<file path="config.mk">
export PLATFORM = asap7
export DESIGN_NAME = alu_uart_interface
export DESIGN_NICKNAME = d
export VERILOG_FILES = /design/src/rtl/alu_uart_interface.sv
export SDC_FILE = /design/constraint.sdc
export NUM_CORES = 1
export LEC_CHECK = 0
export BUFFER_PORTS_ARGS = -buffer_cell BUFx2_ASAP7_75t_R
export CELL_PAD_IN_SITES_DETAIL_PLACEMENT = 1
export CELL_PAD_IN_SITES_GLOBAL_PLACEMENT = 2
export CORE_MARGIN = 2
export CORE_UTILIZATION = 30
export CORNER = TC
export DETAILED_ROUTE_END_ITERATION = 16
export PLACE_DENSITY = 0.75
export SYNTH_ARGS = -nofsm -noshare
export SYNTH_HDL_FRONTEND = slang
export SYNTH_SLANG_ARGS = --single-unit
</file>
<file path="constraint.sdc">
# times in ps, capacitances in fF
create_clock -name i_clock -period 180 [get_ports i_clock]
set_input_delay 27 -clock i_clock [delete_from_list [all_inputs] [get_ports i_clock]]
set_output_delay 27 -clock i_clock [all_outputs]
set_load 1 [all_outputs]
</file>
<file path="src/rtl/alu_uart_interface.sv">
// rtl/alu_uart_interface.sv - sequences UART bytes into ALU operands/opcode and returns the result
// Optional inter-byte timeout: define ALU_UART_INTERFACE_TIMEOUT_EN.
module alu_uart_interface #(
  parameter int WIDTH_WORD      = 8,
  parameter int BUS_DATOS_ALU   = 8,
  parameter int BUS_SALIDA_ALU  = 8,
  parameter int CANT_BIT_OPCODE = 8,
  parameter int TIMEOUT_CYCLES  = 10416000
) (
  input  logic                       i_clock,
  input  logic                       i_reset,
  input  logic [WIDTH_WORD-1:0]      i_rx_data,
  input  logic                       i_rx_done,
  input  logic                       i_tx_done,
  input  logic [BUS_SALIDA_ALU-1:0]  i_resultado_alu,
  output logic [BUS_DATOS_ALU-1:0]   o_dato_A,
  output logic [BUS_DATOS_ALU-1:0]   o_dato_B,
  output logic [CANT_BIT_OPCODE-1:0] o_opcode,
  output logic [WIDTH_WORD-1:0]      o_tx_data,
  output logic                       o_tx_start,
  output logic                       o_busy
);

  typedef enum logic [2:0] {
    ESPERA_A  = 3'd0,
    ESPERA_B  = 3'd1,
    ESPERA_OP = 3'd2,
    ENVIO     = 3'd3,
    ESPERA_TX = 3'd4
  } state_t;

  state_t state, state_next;
  logic   ld_a, ld_b, ld_op, ld_tx;

`ifdef ALU_UART_INTERFACE_TIMEOUT_EN
  localparam int CNT_W = (TIMEOUT_CYCLES > 2) ? $clog2(TIMEOUT_CYCLES) : 1;
  logic [CNT_W-1:0] timeout_cnt, timeout_cnt_next;
  logic             timeout_hit;

  assign timeout_hit = (timeout_cnt == CNT_W'(TIMEOUT_CYCLES - 1));

  // Counts only while parked waiting for B or the opcode; any byte or state move restarts it.
  always_comb begin
    timeout_cnt_next = '0;
    if ((state == ESPERA_B || state == ESPERA_OP) && !i_rx_done && (state_next == state))
      timeout_cnt_next = timeout_cnt + CNT_W'(1);
  end

  always_ff @(posedge i_clock or negedge i_reset) begin
    if (!i_reset) timeout_cnt <= '0;
    else          timeout_cnt <= timeout_cnt_next;
  end
`endif

  always_ff @(posedge i_clock or negedge i_reset) begin
    if (!i_reset) state <= ESPERA_A;
    else          state <= state_next;
  end

  always_comb begin
    state_next = state;
    ld_a  = 1'b0;
    ld_b  = 1'b0;
    ld_op = 1'b0;
    ld_tx = 1'b0;
    case (state)
      ESPERA_A: begin
        if (i_rx_done) begin
          ld_a       = 1'b1;
          state_next = ESPERA_B;
        end
      end
      ESPERA_B: begin
        if (i_rx_done) begin
          ld_b       = 1'b1;
          state_next = ESPERA_OP;
        end
`ifdef ALU_UART_INTERFACE_TIMEOUT_EN
        else if (timeout_hit) state_next = ESPERA_A;
`endif
      end
      ESPERA_OP: begin
        if (i_rx_done) begin
          ld_op      = 1'b1;
          state_next = ENVIO;
        end
`ifdef ALU_UART_INTERFACE_TIMEOUT_EN
        else if (timeout_hit) state_next = ESPERA_A;
`endif
      end
      ENVIO: begin
        ld_tx      = 1'b1;
        state_next = ESPERA_TX;
      end
      ESPERA_TX: begin
        // A byte arriving together with tx_done is deliberately dropped.
        if (i_tx_done) state_next = ESPERA_A;
      end
      default: state_next = ESPERA_A;
    endcase
  end

  always_ff @(posedge i_clock or negedge i_reset) begin
    if (!i_reset) begin
      o_dato_A   <= '0;
      o_dato_B   <= '0;
      o_opcode   <= '0;
      o_tx_data  <= '0;
      o_tx_start <= 1'b0;
    end else begin
      if (ld_a)  o_dato_A  <= i_rx_data;
      if (ld_b)  o_dato_B  <= i_rx_data;
      if (ld_op) o_opcode  <= i_rx_data;
      if (ld_tx) o_tx_data <= i_resultado_alu;
      o_tx_start <= ld_tx;
    end
  end

  assign o_busy = (state == ENVIO) || (state == ESPERA_TX);

endmodule

</file>
==> reports/qor.txt <==
core box area: 76.52 µm²
TritonCTS Buffers: 5
vias: 2029
initial core utilization: 0.3142
peak supply drop: 6.951 mV
startpoint types: register
post-synthesis compound-gate area fraction: 0.1389
Die Wd: 12.95 µm
Hold Path Class: in2async
Tcrit/Tclk final: 1.336
number of distinct library cells after synthesis: 17
post-placement cell count: 319
FMAX: 4159 MHz
first drt pass iteration count: 2
I/O Buffers: 53
Detailed Place HPWL: 466.2 µm
Die Ht: 12.95 µm
simple logic cell fraction of the synthesized area: 0.1777
Remaining DRCs: 0
Leak: 28.73 nW
via/cell ratio: 5.425
Max FO, Critical Path: 3
worst path cell trace: BUFx3, AND3x1, OR2x2, BUFx3
Worst path most repeated cell: BUFx3
worst hold margin: -4.388 ps
row count: 32
post-synthesis cell count: 165
Root Buffer: BUFx2
CP startpoint: state[1]
DR WL M3: 317 µm
CP max-delay cell: DFFASRHQNx1
status: complete, but fails checks
Synth Cell Area: 24.04 µm²
pin count of the biggest net entering global routing: 37
required time worst endpoint: 153 ps
worst slew pin tran: 164.2 ps
min cycle time layout: 240.5 ps
IO Pins: 54
final non-filler cell total: 374
synthesis-to-finish area growth: 56.40%
Die Area: 167.8 µm²
number of global-route vias before repair: 1889
most frequent cells in the layout: BUFx3, INVx1, BUFx2, DFFASRHQNx1, TIEHIx1
global route overflow: 0
Pins Over Slew Limit: 0
adder-cell share of the synthesized area: 0
CTS tree: built
CP Class: reg2out
Slew HR: 0.4870
failing checks: hold timing, setup timing
H-tree Lvls: 2
Yosys warnings: 1
DR iter-0 viols: 55
CP Capture Point: o_busy
post-DR wirelength/cell: 1.743 µm
unrepaired setup endpoints after global routing: true
Tot GR Track Use: 0.04588
Placer Congestion: 0.5208
Area after DPL: 31.51 µm²
DR WL M4: 48 µm
share of layout cells above drive strength 1: 0.4935
Worst R2R Setup Slack: -45 ps
Final Core Density: 0.4914
first-pass GRT wire length: 972 µm
fin area: 37.60 µm²
sequential fraction of the synthesis area: 0.5676
Crit. End Element: output port
latest clock arrival within the worst-skew pair: 52 ps
Reg-to-Reg End: o_dato_A[7]
Filler cells: 557
R2R depth: 6
XOR/XNOR Fraction of Synth Area: 0
critical path arrival: 213 ps
Final setup violation count: 37
antenna viol nets, final: 0
final hold vios: 11
Top Layer Used: M5
CP max stage delay: 73 ps
Final Skew: 4.246 ps
CTS Buffer Depth: 2
Nets: 329
worst r2r src: state[1]
Yosys reg bits: 36
pwr dens: 36740 nW/µm²
Worst Setup Slack, final: -60.46 ps
max_cap viols: 0
TNS Setup: -1224 ps
largest family of logic cells by synthesized area: simple AND/OR/NAND/NOR gates
commonest non-fill, non-tap cell in the layout: BUFx3
syn_area_per_cell: 0.1457 µm²
total clock sinks: 36
Clock Pin Slew Worst Setup and Hold Paths: 33 ps
WL final: 652 µm
wl on M2: 248 µm
n_diodes: 0
## what timing repair did
action                                  CTS  global route
setup buffers                            18            17
hold buffers                              9             0
resized for setup                        16            38
pin swaps                                15             7
hold endpoints to repair                  9             0
endpoints found under the setup margin   46            68
gates cloned                              2             1
## flip-flops by register name, indices dropped and copies added, names as in the netlist
name / flops
state: 3
o_dato_A: 8
o_dato_B: 8
o_tx_start: 1
o_tx_data: 8
o_opcode: 8
## metrics by stage
stage,worst slack (ps),power (mW)
6_report,-60.46,1.381
4_1_cts,-63.29,1.261
2_1_floorplan,-16.64,0.8379
3_5_place_dp,-20.77,1.018
5_1_grt,-68.73,1.442
3_3_place_gp,-19.27,1.014
## synthesized netlist by cell type (all sizes together)
cell | count | area, µm²
OA21 | 10 | 1.021
AO21 | 24 | 2.202
TIEHI | 1 | 0.04374
DFFASRHQN | 36 | 13.65
INV | 39 | 1.720
AND3 | 3 | 0.2624
OR2 | 1 | 0.08748
AOI21 | 1 | 0.1166
AND2 | 5 | 0.4374
BUF | 10 | 1.021
AND4 | 17 | 1.735
NOR2 | 8 | 0.6998
OR4 | 10 | 1.050
## routing by layer
| metal | vias to the layer above | GRT usage |
|---|---|---|
| M7 | - | 0 |
| M6 | 0 | 0 |
| M5 | 0 | 0.02072 |
| M4 | 36 | 0.01832 |
| M3 | 87 | 0.08876 |
| M2 | 1117 | 0.09723 |
| M1 | 789 | - |
## worst min-delay path by stage
stage | start | endpoint | slack, ps
final | i_reset | o_dato_A[2] | -4
after global routing | i_reset | o_dato_A[6] | -0.7
after CTS | i_reset | o_dato_A[2] | 0.2
after detailed placement | i_tx_done | state[2] | 56
after global placement | i_rx_data[0] | o_dato_A[0] | 56
after floorplan | i_reset | o_dato_A[0] | 6
## logic make-up (layout without fill, tap and decap cells)
group / after synthesis / count (layout)
AND/OR/NAND/NOR: 44 / 45
flip-flops: 36 / 36
buffers and inverters: 49 / 158
other: 1 / 36
AO/OA/AOI/OAI: 35 / 35
## cell type report
class                   count  area, µm²  share of cell area
flip-flops and latches     36      13.65              0.3629
repair buffers            111      9.812              0.2610
multi-input cells          80      8.296              0.2206
well taps                  64      1.866             0.04963
inverters                  39      1.720             0.04575
tie cells                  36      1.575             0.04188
clock buffers               8     0.6853             0.01822
## critical path, delay by kind of cell (launching register included)
| kind | cells | cell delay (ps) |
|---|---|---|
| flip-flops | 1 | 73 |
| AND/OR/NAND/NOR | 2 | 47 |
| buffers and inverters | 2 | 42 |
## power by group
group,leakage [nW],internal [mW],switching (mW),total (mW)
Sequential,6.19,0.388,0.0434,0.431
Combinational,21.8,0.485,0.332,0.817
Clock,0.716,0.0576,0.0754,0.133
No activity file was read; power rests on OpenSTA's default activity.
